===== src/rtl/vx_csr_access_arb_pkg.sv =====
// Shared types for the CSR access arbiter: op encodings, FSM states and
// the helper that decides whether an op writes the CSR back.
package vx_csr_access_arb_pkg;

    localparam int CSR_OP_W = 2;

    typedef enum logic [1:0] {
        CSR_OP_NONE = 2'b00,
        CSR_OP_RW   = 2'b01,
        CSR_OP_RS   = 2'b10,
        CSR_OP_RC   = 2'b11
    } csr_op_e;

    typedef enum logic [1:0] {
        ST_IDLE,
        ST_READ,
        ST_WRITE,
        ST_RESP
    } arb_state_e;

    // Set/clear with a zero operand (x0 or zero immediate) must not touch the CSR.
    function automatic logic csrOpWrites(input csr_op_e op, input logic skip);
        case (op)
            CSR_OP_RW:            return 1'b1;
            CSR_OP_RS, CSR_OP_RC: return !skip;
            default:              return 1'b0;
        endcase
    endfunction

endpackage


===== src/rtl/vx_csr_access_arb_rr.sv =====
// Round-robin selector: the search starts at the pointer, and the pointer
// moves past the winner only when the grant is actually taken.
module vx_csr_access_arb_rr #(
    parameter int NUM_REQS = 2,
    parameter int IDX_W    = 1
) (
    input  logic                clk,
    input  logic                reset,
    input  logic [NUM_REQS-1:0] i_valid,
    input  logic                i_enable,
    output logic [NUM_REQS-1:0] o_grant,
    output logic [IDX_W-1:0]    o_index,
    output logic                o_any
);

    logic [IDX_W-1:0] r_ptr;

    always_comb begin
        int cand;
        cand    = 0;
        o_grant = '0;
        o_index = '0;
        o_any   = 1'b0;
        for (int i = 0; i < NUM_REQS; i++) begin
            cand = int'(r_ptr) + i;
            if (cand >= NUM_REQS) begin
                cand = cand - NUM_REQS;
            end
            if (!o_any && i_valid[cand]) begin
                o_any         = 1'b1;
                o_grant[cand] = 1'b1;
                o_index       = IDX_W'(cand);
            end
        end
    end

    always_ff @(posedge clk) begin
        if (reset) begin
            r_ptr <= '0;
        end else if (i_enable && o_any) begin
            r_ptr <= (o_index == IDX_W'(NUM_REQS - 1)) ? '0 : o_index + 1'b1;
        end
    end

endmodule


===== src/rtl/vx_csr_access_arb.sv =====
// Serialises CSR read-modify-write requests from several requesters onto one
// CSR port: grant, read, write, respond, with one transaction in flight.
module vx_csr_access_arb
    import vx_csr_access_arb_pkg::*;
#(
    parameter int NUM_REQS   = 2,
    parameter int DATA_WIDTH = 32,
    parameter int ADDR_BITS  = 12,
    parameter int NW_WIDTH   = 2,
    parameter int UUID_WIDTH = 44,
    localparam int IDX_W     = (NUM_REQS > 1) ? $clog2(NUM_REQS) : 1
) (
    input  logic                             clk,
    input  logic                             reset,
    input  logic [NUM_REQS-1:0]              req_valid,
    output logic [NUM_REQS-1:0]              req_ready,
    input  logic [NUM_REQS*CSR_OP_W-1:0]     req_op,
    input  logic [NUM_REQS*ADDR_BITS-1:0]    req_addr,
    input  logic [NUM_REQS*NW_WIDTH-1:0]     req_wid,
    input  logic [NUM_REQS*UUID_WIDTH-1:0]   req_uuid,
    input  logic [NUM_REQS*DATA_WIDTH-1:0]   req_data,
    input  logic [NUM_REQS-1:0]              req_wr_skip,
    output logic                             csr_read_enable,
    output logic [ADDR_BITS-1:0]             csr_read_addr,
    output logic [NW_WIDTH-1:0]              csr_read_wid,
    output logic [UUID_WIDTH-1:0]            csr_read_uuid,
    input  logic [DATA_WIDTH-1:0]            csr_read_data_ro,
    input  logic [DATA_WIDTH-1:0]            csr_read_data_rw,
    output logic                             csr_write_enable,
    output logic [ADDR_BITS-1:0]             csr_write_addr,
    output logic [NW_WIDTH-1:0]              csr_write_wid,
    output logic [UUID_WIDTH-1:0]            csr_write_uuid,
    output logic [DATA_WIDTH-1:0]            csr_write_data,
    output logic                             rsp_valid,
    input  logic                             rsp_ready,
    output logic [IDX_W-1:0]                 rsp_idx,
    output logic [DATA_WIDTH-1:0]            rsp_data
);

    arb_state_e r_state;
    arb_state_e w_stateNext;

    logic [NUM_REQS-1:0]   w_grant;
    logic [IDX_W-1:0]      w_grantIdx;
    logic                  w_grantAny;
    logic                  w_reqFire;

    csr_op_e               r_op;
    logic [ADDR_BITS-1:0]  r_addr;
    logic [NW_WIDTH-1:0]   r_wid;
    logic [UUID_WIDTH-1:0] r_uuid;
    logic [DATA_WIDTH-1:0] r_data;
    logic                  r_skip;
    logic [IDX_W-1:0]      r_idx;
    logic [DATA_WIDTH-1:0] r_old;

    logic [DATA_WIDTH-1:0] w_newValue;
    logic                  w_doWrite;

    assign w_reqFire = (r_state == ST_IDLE) && w_grantAny && !reset;

    vx_csr_access_arb_rr #(
        .NUM_REQS (NUM_REQS),
        .IDX_W    (IDX_W)
    ) u_rr (
        .clk      (clk),
        .reset    (reset),
        .i_valid  (req_valid),
        .i_enable (w_reqFire),
        .o_grant  (w_grant),
        .o_index  (w_grantIdx),
        .o_any    (w_grantAny)
    );

    always_ff @(posedge clk) begin
        if (reset) begin
            r_state <= ST_IDLE;
        end else begin
            r_state <= w_stateNext;
        end
    end

    // Enables are forced low during reset so an aborted transaction never
    // shows a write pulse or response in the cycle reset is applied.
    always_comb begin
        w_stateNext      = r_state;
        req_ready        = '0;
        csr_read_enable  = 1'b0;
        csr_write_enable = 1'b0;
        rsp_valid        = 1'b0;
        case (r_state)
            ST_IDLE: begin
                req_ready = w_grant;
                if (w_grantAny) begin
                    w_stateNext = ST_READ;
                end
            end
            ST_READ: begin
                csr_read_enable = 1'b1;
                w_stateNext     = ST_WRITE;
            end
            ST_WRITE: begin
                csr_write_enable = w_doWrite;
                w_stateNext      = ST_RESP;
            end
            ST_RESP: begin
                rsp_valid = 1'b1;
                if (rsp_ready) begin
                    w_stateNext = ST_IDLE;
                end
            end
            default: w_stateNext = ST_IDLE;
        endcase
        if (reset) begin
            req_ready        = '0;
            csr_read_enable  = 1'b0;
            csr_write_enable = 1'b0;
            rsp_valid        = 1'b0;
        end
    end

    always_ff @(posedge clk) begin
        if (reset) begin
            r_op   <= CSR_OP_NONE;
            r_addr <= '0;
            r_wid  <= '0;
            r_uuid <= '0;
            r_data <= '0;
            r_skip <= 1'b0;
            r_idx  <= '0;
            r_old  <= '0;
        end else begin
            if (w_reqFire) begin
                r_op   <= csr_op_e'(req_op[w_grantIdx*CSR_OP_W +: CSR_OP_W]);
                r_addr <= req_addr[w_grantIdx*ADDR_BITS +: ADDR_BITS];
                r_wid  <= req_wid[w_grantIdx*NW_WIDTH +: NW_WIDTH];
                r_uuid <= req_uuid[w_grantIdx*UUID_WIDTH +: UUID_WIDTH];
                r_data <= req_data[w_grantIdx*DATA_WIDTH +: DATA_WIDTH];
                r_skip <= req_wr_skip[w_grantIdx];
                r_idx  <= w_grantIdx;
            end
            if (r_state == ST_READ) begin
                r_old <= csr_read_data_ro | csr_read_data_rw;
            end
        end
    end

    // Reserved op 00 behaves as a pure read: old value returned, nothing written.
    always_comb begin
        w_newValue = r_old;
        w_doWrite  = csrOpWrites(r_op, r_skip);
        case (r_op)
            CSR_OP_RW: w_newValue = r_data;
            CSR_OP_RS: w_newValue = r_old | r_data;
            CSR_OP_RC: w_newValue = r_old & ~r_data;
            default:   w_newValue = r_old;
        endcase
    end

    assign csr_read_addr  = r_addr;
    assign csr_read_wid   = r_wid;
    assign csr_read_uuid  = r_uuid;
    assign csr_write_addr = r_addr;
    assign csr_write_wid  = r_wid;
    assign csr_write_uuid = r_uuid;
    assign csr_write_data = w_newValue;
    assign rsp_idx        = r_idx;
    assign rsp_data       = r_old;

endmodule


===== config.mk =====
export PLATFORM = asap7
export DESIGN_NAME = vx_csr_access_arb
export DESIGN_NICKNAME = d
export VERILOG_FILES = /design/src/rtl/vx_csr_access_arb_pkg.sv /design/src/rtl/vx_csr_access_arb_rr.sv /design/src/rtl/vx_csr_access_arb.sv
export SDC_FILE = /design/constraint.sdc
export NUM_CORES = 1
export LEC_CHECK = 0
export ABC_AREA = 1
export BUFFER_PORTS_ARGS = -buffer_cell BUFx2_ASAP7_75t_R
export CORE_MARGIN = 1.2
export CORE_UTILIZATION = 45
export CORNER = BC
export DETAILED_ROUTE_END_ITERATION = 6
export GPL_TIMING_DRIVEN = 0
export PLACE_DENSITY = 0.75
export RECOVER_POWER = 50
export SETUP_SLACK_MARGIN = 5.0
export SLEW_MARGIN = 30
export SYNTH_ARGS = -nofsm -noshare
export SYNTH_HDL_FRONTEND = slang
export SYNTH_SLANG_ARGS = --single-unit

===== constraint.sdc =====
# times in ps, capacitances in fF
create_clock -name clk -period 230 [get_ports clk]
set_input_delay 23 -clock clk [delete_from_list [all_inputs] [get_ports clk]]
set_output_delay 23 -clock clk [all_outputs]
set_load 0.5 [all_outputs]

===== asap7_excerpts/config.mk =====
# Some lines of asap7/config.mk
# A value set with ?= is a default, which the design's own settings replace.
export DONT_USE_CELLS          = *x1p*_ASAP7* *xp*_ASAP7*
export DONT_USE_CELLS          += SDF* ICG*
export IO_PLACER_H             ?= M4
export IO_PLACER_V             ?= M5
export PLACE_DENSITY ?= 0.60
export MIN_ROUTING_LAYER       ?= M2
export MIN_CLK_ROUTING_LAYER   ?= M4
export MAX_ROUTING_LAYER       ?= M7

===== asap7_excerpts/tech.lef =====
# Some lines of asap7/lef/asap7_tech_1x_201209.lef
LAYER M1
  TYPE ROUTING ;
  DIRECTION VERTICAL ;
  PITCH 0.036 ;
  WIDTH 0.018 ;
END M1
LAYER M2
  TYPE ROUTING ;
  DIRECTION HORIZONTAL ;
  WIDTH 0.018 ;
  PITCH 0.045 0.036 ;
END M2
LAYER M3
  TYPE ROUTING ;
  DIRECTION VERTICAL ;
  PITCH 0.036 ;
  WIDTH 0.018 ;
END M3
LAYER M4
  TYPE ROUTING ;
  DIRECTION HORIZONTAL ;
  PITCH 0.048 ;
  WIDTH 0.024 ;
END M4
LAYER M5
  TYPE ROUTING ;
  DIRECTION VERTICAL ;
  PITCH 0.048 ;
  WIDTH 0.024 ;
END M5
LAYER M6
  TYPE ROUTING ;
  DIRECTION HORIZONTAL ;
  PITCH 0.064 ;
  WIDTH 0.032 ;
END M6
LAYER M7
  TYPE ROUTING ;
  DIRECTION VERTICAL ;
  PITCH 0.064 ;
  WIDTH 0.032 ;
  TYPE ROUTING ;
  DIRECTION VERTICAL ;
END M7
# Some lines of asap7/lef/asap7sc7p5t_28_R_1x_220121a.lef
SITE asap7sc7p5t
  CLASS CORE ;
  SIZE 0.054 BY 0.270 ;
END asap7sc7p5t

===== asap7_excerpts/setRC.tcl =====
# Some lines of asap7/setRC.tcl
# Resistance in kohm and capacitance in fF, per um of wire. Final timing uses extracted values instead.
set_layer_rc -layer M2 -resistance 4.62311E-02 -capacitance 1.84542E-01
set_layer_rc -layer M3 -resistance 3.63251E-02 -capacitance 1.53955E-01
set_layer_rc -layer M4 -resistance 2.03083E-02 -capacitance 1.89434E-01
set_layer_rc -layer M5 -resistance 1.93005E-02 -capacitance 1.71593E-01
set_layer_rc -layer M6 -resistance 1.18619E-02 -capacitance 1.76146E-01
set_layer_rc -layer M7 -resistance 1.25311E-02 -capacitance 1.47030E-01
set_wire_rc -signal -resistance 3.23151E-02 -capacitance 1.73323E-01
set_wire_rc -clock -resistance 5.13971E-02 -capacitance 1.44549E-01

===== asap7_excerpts/cells.lib =====
/* Parts of the Liberty data used for synthesis and timing (excerpt, values as in the source). It
   holds, for a selection of cell families, the type with the most instances after synthesis of the
   first run. It also covers part of the worst setup path after layout of the first run. Delay
   tables are given for some arcs of that path. Further tables are examples, with their first few
   index points only. Units and nominal conditions, the same in each file, are given once. Other
   cells, attributes and tables are omitted. */
/* asap7/lib/NLDM/asap7sc7p5t_INVBUF_RVT_FF_nldm_220122.lib.gz */
library (asap7sc7p5t_INVBUF_RVT_FF_nldm_211120) {
  delay_model : table_lookup;
  capacitive_load_unit (1,ff);
  leakage_power_unit : "1pW";
  time_unit : "1ps";
  voltage_unit : "1V";
  nom_temperature : 0;
  nom_voltage : 0.77;
  operating_conditions (PVT_0P77V_0C) {
    process : 1;
    temperature : 0;
    voltage : 0.77;
  }
  lu_table_template (delay_template_7x7_x1) {
    variable_1 : input_net_transition;
    variable_2 : total_output_net_capacitance;
  }
  cell (BUFx2_ASAP7_75t_R) {
    area : 0.0729;
    leakage_power () {
      value : 86.9786;
    }
    pin (Y) {
      direction : output;
      function : "A";
      max_capacitance : 92.16;
    }
    pin (A) {
      direction : input;
      capacitance : 0.577042;
    }
  }
  cell (BUFx3_ASAP7_75t_R) {
    area : 0.08748;
    pin (Y) {
      direction : output;
      function : "A";
      max_capacitance : 92.16;
      timing () {
        related_pin : "A";
        timing_sense : positive_unate;
        timing_type : combinational;
        cell_rise (delay_template_7x7_x1) {
          index_1 ("5, 10, 20, 40, 80, 160, 320");
          index_2 ("1.44, 2.88, 5.76, 11.52, 23.04, 46.08, 92.16");
          values ( \
            "11.5991, 13.2707, 16.1685, 21.4832, 31.7658, 52.1587, 92.8633", \
            "13.1278, 14.7776, 17.6644, 22.9715, 33.2555, 53.6453, 94.3518", \
            "15.8255, 17.495, 20.3944, 25.6585, 35.9459, 56.3511, 97.0527", \
            "19.397, 21.1285, 24.0605, 29.4169, 39.6587, 60.0748, 100.767", \
            "24.01, 25.8579, 28.8689, 34.2457, 44.549, 64.9698, 105.804", \
            "29.7434, 31.8028, 35.0564, 40.4207, 50.6544, 71.1613, 111.883", \
            "36.184, 38.5544, 42.1955, 48.0169, 58.3653, 78.6883, 119.356" \
          );
        }
      }
    }
    pin (A) {
      direction : input;
      capacitance : 0.693513;
    }
  }
  cell (INVx1_ASAP7_75t_R) {
    area : 0.04374;
    leakage_power () {
      value : 32.6162;
    }
    pin (Y) {
      direction : output;
      function : "!A";
      max_capacitance : 46.08;
    }
    pin (A) {
      direction : input;
      capacitance : 0.683716;
    }
  }
}
/* asap7/lib/NLDM/asap7sc7p5t_SIMPLE_RVT_FF_nldm_211120.lib.gz */
library (asap7sc7p5t_SIMPLE_RVT_FF_nldm_250407) {
  lu_table_template (delay_template_7x7) {
    variable_1 : input_net_transition;
    variable_2 : total_output_net_capacitance;
  }
  power_lut_template (power_template_7x7) {
    variable_1 : input_transition_time;
    variable_2 : total_output_net_capacitance;
  }
  cell (NOR2x1_ASAP7_75t_R) {
    area : 0.08748;
    cell_leakage_power : 45.8729;
    leakage_power () {
      value : 45.8729;
    }
    pin (Y) {
      direction : output;
      function : "(!A * !B)";
      max_capacitance : 46.08;
      internal_power () {
        related_pin : "B";
        rise_power (power_template_7x7) {
          index_1 ("5, 10");
          index_2 ("0.72, 1.44, 2.88");
          values ( \
            "0.582777, 0.596245, 0.607077", \
            "0.567803, 0.578972, 0.593691" \
          );
        }
      }
    }
    pin (A) {
      direction : input;
      capacitance : 1.08944;
    }
    pin (B) {
      direction : input;
      capacitance : 1.10419;
    }
  }
  cell (XOR2x2_ASAP7_75t_R) {
    area : 0.16038;
    pin (Y) {
      direction : output;
      function : "(A * !B) + (!A * B)";
      max_capacitance : 92.16;
      timing () {
        related_pin : "B";
        timing_sense : non_unate;
        timing_type : combinational;
        cell_rise (delay_template_7x7) {
          index_1 ("5, 10, 20, 40, 80, 160, 320");
          index_2 ("1.44, 2.88, 5.76, 11.52, 23.04, 46.08, 92.16");
          values ( \
            "23.7563, 26.3745, 30.8549, 38.8895, 54.2573, 84.6917, 145.422", \
            "25.3921, 28.0178, 32.4869, 40.5247, 55.8974, 86.3347, 147.082", \
            "28.3523, 30.9757, 35.4471, 43.4804, 58.8523, 89.293, 150.045", \
            "32.7811, 35.3928, 39.8584, 47.8967, 63.2699, 93.7107, 154.458", \
            "39.2371, 41.8523, 46.3264, 54.3679, 69.7531, 100.177, 160.907", \
            "48.7828, 51.403, 55.8866, 63.9474, 79.327, 109.777, 170.522", \
            "63.5591, 66.2051, 70.6985, 78.7952, 94.2042, 124.651, 185.44" \
          );
        }
      }
    }
    pin (A) {
      direction : input;
      capacitance : 0.995826;
    }
    pin (B) {
      direction : input;
      capacitance : 1.08174;
    }
  }
}

**After elaboration in Yosys (flattened, before gate mapping)**

Index checks and enable logic that the tools add are counted.

- Register bits after elaboration: 129
- Latch bits: 0
- RAM bits: 0
- Memory bits (read-only): 0
- Bits of input ports: 255
- Output and inout port bits: 186
- Logic and storage cells: 87
- Memories kept: 0

- Add/subtract/negate cells: 4
- Multipliers: 2
- Div/mod/pow operators: 0
- $lt $le $gt $ge: 7
- Eq/ne operators: 8
- Shifts and indexed selects: 5
- Muxes and demuxes: 34
- Bitwise gates (word level): 5
- Reductions and logical operators: 12

Operators by type and width:

| cell | number |
|---|---|
| case mux 32 bit (3 select lines) | 1 |
| variable part select 88 x 8 -> 44 bit | 1 |
| >= comparator 32 x 1 -> 1 bit (second input constant) | 2 |
| less-than comparator 32 x 3 -> 1 bit (second input constant) | 2 |
| two-way mux 32 bit | 2 |
| OR 32 bit | 2 |
| variable part select 64 x 7 -> 32 bit | 1 |
| AND 32 bit | 1 |
| >= comparator 32 x 3 -> 1 bit (second input constant) | 1 |
| NOT 32 bit | 1 |
| subtractor 32 x 3 -> 32 bit (second input constant) | 1 |
| variable part select 24 x 6 -> 12 bit | 1 |
| two-way mux 1 bit | 21 |
| two-way mux 2 bit | 6 |
| == test 2 bit (second input constant) | 4 |
| case mux 2 bit (4 select lines) | 1 |
| variable part select 4 x 3 -> 2 bit | 2 |
| logical AND 1 bit | 6 |
| multiplier 1 x 4 -> 5 bit (second input constant) | 1 |
| == test 2 x 1 -> 1 bit (second input constant) | 2 |
| logical NOT 1 bit | 3 |
| multiplier 1 x 2 -> 3 bit (second input constant) | 1 |
| subtractor 1 x 2 -> 3 bit (second input constant) | 1 |
| adder 1 x 1 -> 2 bit (second input constant) | 1 |
| 11 further kinds | 12 |

**Longest topological paths before layout**

Gate-level depths: netlist of the first run.

- Word-level depth: 12
- Gate-level depth with buffers: 7
- Depth with buffers taken out: 5

**By module**

Synthesis of the first run repeated with hierarchy kept, for this count alone.

- Cells, all modules: 1212
- Area, all modules: 133.349 um2

By module, submodules not included:

| module | instances | cells each | area an instance (um2) | seq. area each (um2) |
|---|---|---|---|---|
| vx_csr_access_arb | 1 | 1199 | 131.993 | 37.325 |
| vx_csr_access_arb_rr | 1 | 13 | 1.356 | 0.292 |

**Worst setup path after synthesis of the first run**

OpenSTA, ideal clock, no wires.

- Path kind: reg2reg
- From: register r_state[0]
- To: register r_data[23]
- Library setup time: 14.3 ps
- Arrival: 151.0 ps
- Data required time: 215.7 ps
- Slack: 64.7 ps
- Stages on the path, launching flop included: 8
- Path buffers: 2
- Clock period less this slack: 165.3 ps
- Path through: DFFHQNx1 NAND2x1 NOR2x1 NAND2x2 BUFx4f BUFx4f NAND2x1 OAI21x1

- Word-level cells in the longest chain between the ends: 3

Ends and longest elaborated chain:

| element | RTL line | text |
|---|---|---|
| start: declaration | vx_csr_access_arb.sv:40 | `arb_state_e r_state;` |
| start signal: assignment | vx_csr_access_arb.sv:79 | `r_state <= w_stateNext;` |
| logical NOT 2 bit | vx_csr_access_arb.sv:60 | `assign w_reqFire = (r_state == ST_IDLE) && w_grantAny && !reset;` |
| logical AND 1 bit (2 in series) | vx_csr_access_arb.sv:60 |  |
| end signal: assignment | vx_csr_access_arb.sv:138 | `r_data <= req_data[w_grantIdx*DATA_WIDTH +: DATA_WIDTH];` |
| end: declaration | vx_csr_access_arb.sv:52 | `logic [DATA_WIDTH-1:0] r_data;` |

Every way passes these cells.
A chain may end at the register's enable or synchronous reset.

**Worst setup path in the final report of the first run**

- From: register r_op[1]
- To: output port csr_write_data[29]

- Word-level cells in the longest chain between the ends: 2
- Elaborated cells on any way between the ends: 4
- Those cells by class: eq/ne: 3; mux: 1

Ends and longest elaborated chain:

| element | RTL line | text |
|---|---|---|
| start: declaration | vx_csr_access_arb.sv:48 | `csr_op_e r_op;` |
| start signal: assignment | vx_csr_access_arb.sv:134 | `r_op <= csr_op_e'(req_op[w_grantIdx*CSR_OP_W +: CSR_OP_W]);` |
| == test 2 bit or == test 2 x 1 -> 1 bit (tied branches) | vx_csr_access_arb.sv:152 | `case (r_op)` |
| case mux 32 bit (3 select lines) (*) | vx_csr_access_arb.sv:152 |  |
| end: declaration | vx_csr_access_arb.sv:33 | `output logic [DATA_WIDTH-1:0] csr_write_data,` |

Mark *: on every way between the ends. The rest lies on a longest branch, timed or not.

**Cells and area after synthesis of the first run, for the excerpt's cell types**

Cells by type:

| cell | number | area (um2) |
|---|---|---|
| INVx1 | 282 | 12.335 |
| NOR2x1 | 220 | 19.246 |
| BUFx2 | 142 | 10.352 |
| BUFx3 | 14 | 1.225 |
| XOR2x2 | 1 | 0.160 |
| types not in the excerpt (15) | 655 | 100.500 |
| all cells | 1314 | 143.817 |

**Slew, load and delay along the final worst setup path of the first run**

Loads are pin plus wire capacitance. Wire resistance can move a delay away from a plain table lookup.

- Path kind: reg2out
- Launch clock arrival: 61.3 ps

Arcs:

| cell | timing arc | transitions | input wire delay (ps) | slew at the input (ps) | load (fF) | arc delay (ps) | arrival at the output (ps) |
|---|---|---|---|---|---|---|---|
| DFFHQNx1 | CLK to QN | rise to rise | 0.0 | 11.6 | 0.82 | 36.2 | 97.6 |
| BUFx3 | A to Y | rise to rise | 0.1 | 13.0 | 6.82 | 18.9 | 116.6 |
| XOR2x2 | B to Y | rise to rise | 0.9 | 17.9 | 5.58 | 34.3 | 151.8 |
| BUFx6f | A to Y | rise to rise | 0.5 | 21.7 | 6.80 | 17.4 | 169.7 |
| AO22x1 | A2 to Y | rise to rise | 1.2 | 11.6 | 0.86 | 18.4 | 189.3 |
| BUFx2 | A to Y | rise to rise | 0.1 | 9.7 | 1.23 | 13.9 | 203.3 |

- Arrival: 203.5 ps
- Data required time: 207.0 ps
- Slack: 3.5 ps

==> results.ini, run 1 <==
[timing]
period_share_pct=98.5
rsz0062_at_grt=yes
fmax_mhz=4420
tightest_slew_ps=58.4
slew_headroom_pct=81.7
skew_ps=2.74
timing.final.ws_setup_ps=3.51
drv_slew=0
min_period_ps=226
setup_viol=0
tns_ps=0
hold_viol=0

[global_routing]
grt_first_pass_wirelength_um=7110
grt_usage_pct=13.5
grt_max_degree=17
grt_pass1_vias=14200
grt-ovfl-total=0

[logic_synthesis]
syn_inst=1314
synth_cell_types=20
yosysTopAreaCell=DFFHQNx1
syn_area_sq_um=144
synth_top_area_share_pct=26.2
synth-seq-cells=129
ys_seq_area_share_pct=26.2
ys_warn_count=1
synth_nets=1569
ys_top_cells_by_area=DFFHQNx1 26%, NOR2x1 13%, AOI211x1 11%, AOI21x1 10%, INVx1 8.6%
syn_avg_cell_area_sq_um=0.109

[drt]
first_iter_violations=123
vias=14900
routedLengthm2_um=1540
totalWireLength_um=4810
postRouteAntennaNets=0
wl_m3_um=2330
wl_m4_um=591
first_pass_iters=3
vias_per_cell=6.24
wl_per_cell_um=2.02
post-route-drc-count=0

[clock_network]
clock-sinks=129
cts_tree=built
clock_path_buffers=2
clockRootBuffer=BUFx4
htreeDepth=4
cts.clk_slew.worst_paths_ps=12
clock_latency_ps=62
cts_made_buffers=17

[floorplanning]
die_w_um=20.3
initial_core_util_pct=46.0
rows=65
dieHeight_um=20.3
dieArea_sq_um=411
coreArea_sq_um=313
ios=441

[worst_setup_path]
crit_arrival_ps=203
cp-end-kind=primary output
cp_max_fo=10
critPathKind=flip-flop to primary output
cp.required_ps=207
r2r_setup_slack_ps=20
critPathLaunchType=flip-flop

[final_layout]
instances_no_fill=2382
final_core_util_pct=70.5
stdcell_area_sq_um=221
syn_to_final_growth_pct=53.4
multiInputGateArea_sq_um=81.9
fillers=1473
seqCellArea_sq_um=37.6
final_common_cell=BUFx2
fin_nets=2495
diodes=0
final_cell_mix=1028 x BUFx2, 281 x INVx1, 220 x NOR2x1
drive_above_1_share_pct=53.6

[outcome]
run_status=complete, no violations

[placed_design]
place_area_sq_um=179
globalplace.congestion=0.588
pre_cts_ws_ps=35.3
place_inst=1881
hpwl_um=3420
portBuffers=437

[flow_run]
drv_cap=0

[power]
power.density_mw_per_mm2=16900
p_leak_nw=123
ir_worst_vdd_uv=5970

[hold_path]
min_path_type=input port to flip-flop

## layout make-up
type                    instances  share of cell area, %
flip-flops and latches        129                   17.1
multi-input cells             742                   37.1
inverters                     283                   5.62
repair buffers                907                   30.1
well taps                     130                   1.72
clock buffers                  24                   2.44
clock inverters                 7                  0.297
plain buffers                 160                   5.68
## where the power goes
| part | switching [mW] | internal [mW] |
|---|---|---|
| clock | 0.401 | 0.683 |
| combinational | 0.730 | 0.797 |
| sequential | 0.0964 | 1.03 |
| total | 1.23 | 2.51 |
## sequential cells by signal, summed over array words and instances, names as in the netlist
register       count
csr_read_wid       2
r_op               2
csr_read_addr     12
rsp_data          32
r_skip             1
r_data            32
r_state            2
u_rr.r_ptr         1
csr_read_uuid     44
rsp_idx            1
## critical path: stages, from the launching register on
cell and delay, ps:
DFFHQNx1 36, BUFx3 19, XOR2x2 34, BUFx6f 17, AO22x1 18, BUFx2 14
## final timing paths
check	end	cells after the start	start
setup / recovery	csr_write_data[29]	5	r_op[1]
setup reg to reg	r_data[20]	10	u_rr.r_ptr
hold / removal	csr_read_uuid[30]	6	req_uuid[74]
hold reg to reg	rsp_idx	3	rsp_idx
## synth_stat cells
master / n
INVx1: 282
NOR2x1: 220
BUFx2: 142
AOI21x1: 129
DFFHQNx1: 129
NAND2x1: 99
OA21x2: 96
AOI211x1: 94
OAI21x1: 60
AO22x1: 32
BUFx3: 14
BUFx4f: 4
NAND2x2: 3
AND3x1: 2
AO21x1: 2
OR2x2: 2
AND2x2: 1
INVx2: 1
NAND3x1: 1
XOR2x2: 1
## cell families after synthesis
group | synth area share, %
buf+inv | 17.0
flops | 26.2
simple gates | 20.1
compound gates | 36.6
xor+xnor | 0.112
## timing repair
item                       in CTS  in global routing
hold endpoints to repair      129                 49
hold buffers                  385                 75
setup buffers                   6                  3
pin swaps                       1                  3
cloned                          1                  0
setup endpoints to repair      33                 34
resized for setup              17                 15
## through the flow
step           hold slack [ps]  power (mW)
6_report                  1.02        3.73
5_1_grt                  0.127        3.84
2_1_floorplan             28.0        1.96
4_1_cts                  -11.3        3.67
3_3_place_gp              41.0        2.35
3_5_place_dp              41.4        2.36
## per-layer routing
layer  up-vias  GRT usage, %  share of wire (%)
M1        5903             -                  -
M2        7570          27.1                 32
M3        1111          27.8                 48
M4         284          4.76                 12
M5           0          6.25                7.3
M6           0             0                  0
M7           -             0                  0
Power figures use the tool's default switching activity.
==> run 2, diff against run 1 <==
Settings changed: CORE_ASPECT_RATIO set to 1.2.
==> run 2 against run 1 <==
Net effect: register-to-register slack barely moved; sequential power about the same; critical path type unchanged; global-route usage is 0.073 points higher; clock skew increased by 0.35 ps; first-iteration DRC count is 33% higher; total power rose by 5.4%; largest cell class is now buffers; fmax decreased by 0.86%; sequential share of layout area is 0.48 points lower; clock power grew 12%; clock-buffer cell count rose by 3.
==> results.ini, run 2 (same netlist as run 1, synthesis figures left out) <==
[power]
sw_frac_of_total_pct=31.5  ; -1.4 points
p_int_mw=2.70  ; +7.6%
p_switching_mw=1.24  ; +1.1%
pwr-share-comb_pct=40.7  ; -0.2 points
power.density_mw_per_mm2=17300  ; +2.5%
ir_worst_vdd_uv=11500  ; +93%
seq_power_share_pct=28.6  ; -1.5 points
total_power_mw=3.94  ; +5.4%
clockPowerShare_pct=30.7  ; +1.7 points
p_leak_nw=129  ; +4.7%

[drt]
first_pass_iters=5  ; +2
postRouteAntennaNets=0  ; unchanged
wl_per_cell_um=2.02  ; -0.21%
vias_per_cell=6.17  ; -1.1%
totalWireLength_um=4930  ; +2.5%
routedLengthm2_um=1570  ; +1.7%
wl_m4_um=603  ; +2.0%
vias=15100  ; +1.5%
wl_m3_um=2470  ; +5.8%
first_iter_violations=164  ; +33%
post-route-drc-count=0  ; unchanged

[clock_network]
clock_path_buffers=2  ; unchanged
cts_tree=built
clockRootBuffer=BUFx4
cts_made_buffers=17  ; unchanged
cts.clk_slew.worst_paths_ps=12  ; about the same
clock_latency_ps=62  ; about the same
htreeDepth=4  ; unchanged
clock-sinks=129  ; unchanged

[worst_setup_path]
crit_arrival_ps=205  ; +2 ps
critPathTopFamily=buffers and inverters
r2r_setup_slack_ps=19  ; about the same
regToRegStartpoint=r_state[1]
cp-end-kind=primary output
crit_path_max_incr_delay_ps=40  ; +3 ps
crit_top_cell=BUFx3
crit_buf_inv=3  ; unchanged
rr_worst_depth=8  ; -2
critPathLaunchType=flip-flop
cp_max_fo=8  ; -2
critPathSlowestCell=XOR2x2
cp.required_ps=207  ; about the same
crit_chain=BUFx3 > XOR2x2 > BUFx6f > AO22x2 > BUFx3
reg2reg_to=rsp_data[28]
critPathKind=flip-flop to primary output

[floorplanning]
ios=441  ; unchanged
dieArea_sq_um=412  ; about the same
coreArea_sq_um=312  ; -0.37%
rows=71  ; +9.2%
initial_core_util_pct=46.2  ; +0.17 points
dieHeight_um=22.0  ; +8.4%
die_w_um=18.7  ; -7.7%

[final_layout]
drive_above_1_share_pct=55.8  ; +2.2 points
multiInputGateArea_sq_um=82.3  ; +0.48%
seqCellArea_sq_um=37.6  ; unchanged
fin_nets=2546  ; +2.0%
fillers=1407  ; -4.5%
largest_reg_flops=44  ; unchanged
diodes=0  ; unchanged
final_cell_mix=1051 x BUFx2, 281 x INVx1, 220 x NOR2x1
final_common_cell=BUFx2
syn_to_final_growth_pct=57.8

[placed_design]
hpwl_um=3410  ; -0.34%
globalplace.congestion=0.577  ; -1.9%
portBuffers=437  ; unchanged

[global_routing]
grt-ovfl-total=0  ; unchanged
grt_max_degree=17  ; unchanged
grt_first_pass_wirelength_um=7190  ; +1.2%
grt_usage_pct=13.6  ; +0.073 points
grt_pass1_vias=14300  ; +0.45%

[timing]
hold_viol=0  ; unchanged
slew_headroom_pct=80.1  ; -1.6 points
period_share_pct=99.3  ; +0.85 points
rsz0062_at_grt=yes
skew_ps=3.09  ; +0.353 ps
fmax_mhz=4380  ; -0.86%
min_period_ps=228  ; +1.96 ps
drv_slew=0  ; unchanged
setup_viol=0  ; unchanged
tightest_slew_ps=63.5  ; +5.11 ps
tns_ps=0  ; unchanged

[flow_run]
drv_cap=0  ; unchanged

[hold_path]
min_path_type=input port to flip-flop
hp-start=req_addr[20]
hold_end=csr_read_addr[8]
hold_path_depth=6  ; unchanged

[outcome]
run_status=complete, no violations

==> run 2: power by group through the flow <==
stage / clock (mW) / sequential, mW / combinational, mW
CTS: 1.21 / 1.12 / 1.46
detailed placement: 0 / 1.15 / 1.21
global placement: 0 / 1.15 / 1.20
finish: 1.21 / 1.13 / 1.60
global route: 1.24 / 1.13 / 1.67
floorplan: 0 / 1.13 / 0.822
==> run 2: worst max path at each step <==
| stage | from | to | slack (ps) | cells past startpoint |
|---|---|---|---|---|
| 3_5_place_dp | r_state[0] | r_data[8] | 41 | 7 |
| 2_1_floorplan | r_state[0] | r_data[23] | 65 | 7 |
| 4_1_cts | r_op[1] | csr_write_data[30] | 2 | 6 |
| 3_3_place_gp | r_state[0] | r_data[8] | 39 | 7 |
| 5_1_grt | r_op[1] | csr_write_data[21] | -6 | 5 |
| 6_report | r_op[1] | csr_write_data[3] | 2 | 5 |
==> run 2: routing by layer <==
metal	track usage, %	up-vias	part of all wire (%)
M1	-	6006	-
M2	26.8	7761	32
M3	28.8	1051	50
M4	5.32	272	12
M5	5.18	2	6.0
M6	0	0	0
M7	0	-	0
==> run 2: final cells by class <==
class / instances / area share (%)
plain buffers: 160 / 5.61
clock buffers: 27 / 2.84
clock inverters: 5 / 0.283
inverters: 283 / 5.47
multi-input cells: 742 / 36.3
flip-flops and latches: 129 / 16.6
well taps: 142 / 1.82
repair buffers: 958 / 31.1
==> run 2: tightest hold or removal path, delay by kind of cell <==
family          cells  cell delay, ps
compound gates      2              14
buf+inv             3              29
simple gates        1               9
==> run 2: repair_timing <==
action / CTS / global route
hold buffers: 389 / 119
endpoints found under the hold margin: 128 / 52
setup endpoints to repair: 33 / 33
cloned: 1 / 3
pin swaps: 1 / 33
resized for setup: 18 / 76
setup buffers: 5 / 4
==> run 2: per-stage QoR <==
| step | area (sq um) | setup WS [ps] | utilization, % | hold slack (ps) | cells |
|---|---|---|---|---|---|
| CTS | 216 | 2.46 | 69.4 | -12.4 | 2320 |
| finish | 227 | 1.55 | 72.8 | 1.06 | 2446 |
| global placement | 180 | 39.0 | 57.7 | 41.0 | 1893 |
| floorplan | 144 | 64.7 | - | 28.0 | 1314 |
| global route | 227 | -6.15 | 72.8 | -0.213 | 2446 |
| detailed placement | 180 | 40.9 | 57.7 | 41.3 | 1893 |
==> run 3, diff against run 2 <==
Settings changed: CORE_UTILIZATION 45 to 51, PLACE_DENSITY 0.75 to 0.83.
==> run 3 against run 2 <==
Net effect: sequential power about the same; routed wire length increased by 4.6%; total power down 2.7%; non-clock buffer count decreased by 65; setup slack better by 1.8 ps; register-to-register slack better by 5 ps; clock-buffer cell count down 1; via count increased by 1.6%; utilization is 6.8 points higher; hold slack worse by 0.84 ps; combinational power decreased by 4%; critical path type unchanged.
==> results.ini, run 3 (same netlist as run 1, synthesis figures left out) <==
[final_layout]
final_common_cell=BUFx2
syn_to_final_growth_pct=53.1
seqCellArea_sq_um=37.6  ; unchanged
final_cell_mix=1019 x BUFx2, 281 x INVx1, 220 x NOR2x1
diodes=0  ; unchanged
fin_nets=2481  ; -2.6%
multiInputGateArea_sq_um=81.9  ; -0.51%
instances_no_fill=2373  ; -3.0%
stdcell_area_sq_um=220  ; -3.0%
largest_reg_flops=44  ; unchanged
fillers=1071  ; -24%
drive_above_1_share_pct=53.2  ; -2.6 points

[worst_setup_path]
crit_chain=BUFx3 > XOR2x2 > BUFx6f > AO22x1 > BUFx2
cp_max_fo=10  ; +2
critPathTopFamily=buffers and inverters
rr_worst_depth=9  ; +1
crit_buf_inv=3  ; unchanged
cp-end-kind=primary output
critPathSlowestCell=DFFHQNx1
r2r_setup_slack_ps=24  ; +5 ps
crit_path_max_incr_delay_ps=36  ; -4 ps
critPathKind=flip-flop to primary output
crit_arrival_ps=204  ; -2 ps
cp.required_ps=207  ; about the same
critPathLaunchType=flip-flop
worstSetupPathDepth=5  ; unchanged

[timing]
hold_viol=0  ; unchanged
period_share_pct=98.5  ; -0.78 points
slew_headroom_pct=80.6  ; +0.45 points
rsz0062_at_grt=yes
setup_viol=0  ; unchanged
fmax_mhz=4410  ; +0.79%
tightest_slew_ps=62.1  ; -1.43 ps
drv_slew=0  ; unchanged
min_period_ps=227  ; -1.80 ps
skew_ps=3.34  ; +0.250 ps

[floorplanning]
initial_core_util_pct=52.0  ; +5.9 points
die_w_um=17.7  ; -5.3%
rows=67  ; -5.6%
dieArea_sq_um=369  ; -10%
coreArea_sq_um=276  ; -11%
ios=441  ; unchanged
dieHeight_um=20.8  ; -5.4%

[flow_run]
drv_cap=0  ; unchanged

[global_routing]
grt_max_degree=17  ; unchanged
grt-ovfl-total=0  ; unchanged
grt_first_pass_wirelength_um=7540  ; +4.9%
grt_usage_pct=15.9  ; +2.3 points
grt_pass1_vias=14600  ; +2.4%

[drt]
first_iter_violations=186  ; +13%
first_pass_iters=4  ; -1
postRouteAntennaNets=0  ; unchanged
totalWireLength_um=5160  ; +4.6%
vias=15300  ; +1.6%
wl_per_cell_um=2.17  ; +7.8%
post-route-drc-count=0  ; unchanged
vias_per_cell=6.46  ; +4.7%

[placed_design]
portBuffers=437  ; unchanged
hpwl_um=3360  ; -1.3%
globalplace.congestion=0.578  ; +0.17%
place_area_sq_um=180  ; -0.13%
place_inst=1885  ; -0.42%

[outcome]
run_status=complete, no violations

[clock_network]
htreeDepth=4  ; unchanged
clock_path_buffers=2  ; unchanged
cts_made_buffers=17  ; unchanged
cts.clk_slew.worst_paths_ps=12  ; about the same
clockRootBuffer=BUFx4
clock_latency_ps=62  ; about the same
cts_tree=built
clock-sinks=129  ; unchanged

[power]
p_leak_nw=123  ; -4.6%
total_power_mw=3.83  ; -2.7%
power.density_mw_per_mm2=17400  ; +0.23%
ir_worst_vdd_uv=8630  ; -25%

[hold_path]
min_path_type=input port to flip-flop
hold_path_depth=6  ; unchanged

## run 3: routing by layer
| layer | global-route usage [%] | wire [um] | up-vias | share of wire [%] |
|---|---|---|---|---|
| M7 | 0 | 0 | - | 0 |
| M3 | 34.0 | 2580 | 1336 | 50 |
| M5 | 8.32 | 441 | 0 | 8.5 |
| M6 | 0 | 0 | 0 | 0 |
| M2 | 29.7 | 1500 | 7767 | 29 |
| M4 | 5.51 | 632 | 347 | 12 |
| M1 | - | - | 5876 | - |
## run 3: per-stage QoR
stage | TNS, ps | setup WS (ps) | hold WS [ps] | util [%]
detailed placement | 0 | 41.0 | 41.3 | 65.0
CTS | 0 | 1.03 | -11.2 | 77.9
finish | 0 | 3.35 | 0.221 | 79.7
global placement | 0 | 42.5 | 41.0 | 65.0
floorplan | 0 | 64.7 | 28.0 | -
global route | -26.8 | -3.00 | -0.146 | 79.7
## run 3: path summary, 6_finish.rpt
kind                 from            endpoint
max reg2reg    r_state[0]           r_data[8]
min          req_uuid[46]    csr_read_uuid[2]
min reg2reg       rsp_idx             rsp_idx
max               r_op[1]  csr_write_data[11]
## run 3: where the power goes
| group | total (mW) | internal [mW] | switching, mW |
|---|---|---|---|
| Clock | 1.17 | 0.774 | 0.395 |
| Sequential | 1.13 | 1.03 | 0.0983 |
| Combinational | 1.53 | 0.790 | 0.744 |
## run 3: what timing repair did
action | 4_1_cts | 5_1_grt
hold endpoints to repair | 128 | 33
setup endpoints to repair | 33 | 33
pin swaps | 1 | 2
gates cloned | 1 | 0
resized for setup | 14 | 13
setup buffers | 6 | 2
hold buffers | 387 | 60
## run 3: worst register-to-register path, stage by stage (launching register included)
cell and delay [ps]:
DFFHQNx2 43, NAND2x1 12, NOR2x1 13, BUFx3 18
NAND2x2 18, BUFx4f 28, BUFx4f 28, NAND2x1 15
OAI21x1 7, BUFx2 15
## run 3: area by class of cell
class / count / area share (%)
Sequential cell: 129 / 17.1
Clock inverter: 6 / 0.238
Buffer: 160 / 5.71
Tap cell: 134 / 1.77
Clock buffer: 26 / 2.76
Timing Repair Buffer: 893 / 29.6
Inverter: 283 / 5.63
Multi-Input combinational cell: 742 / 37.2
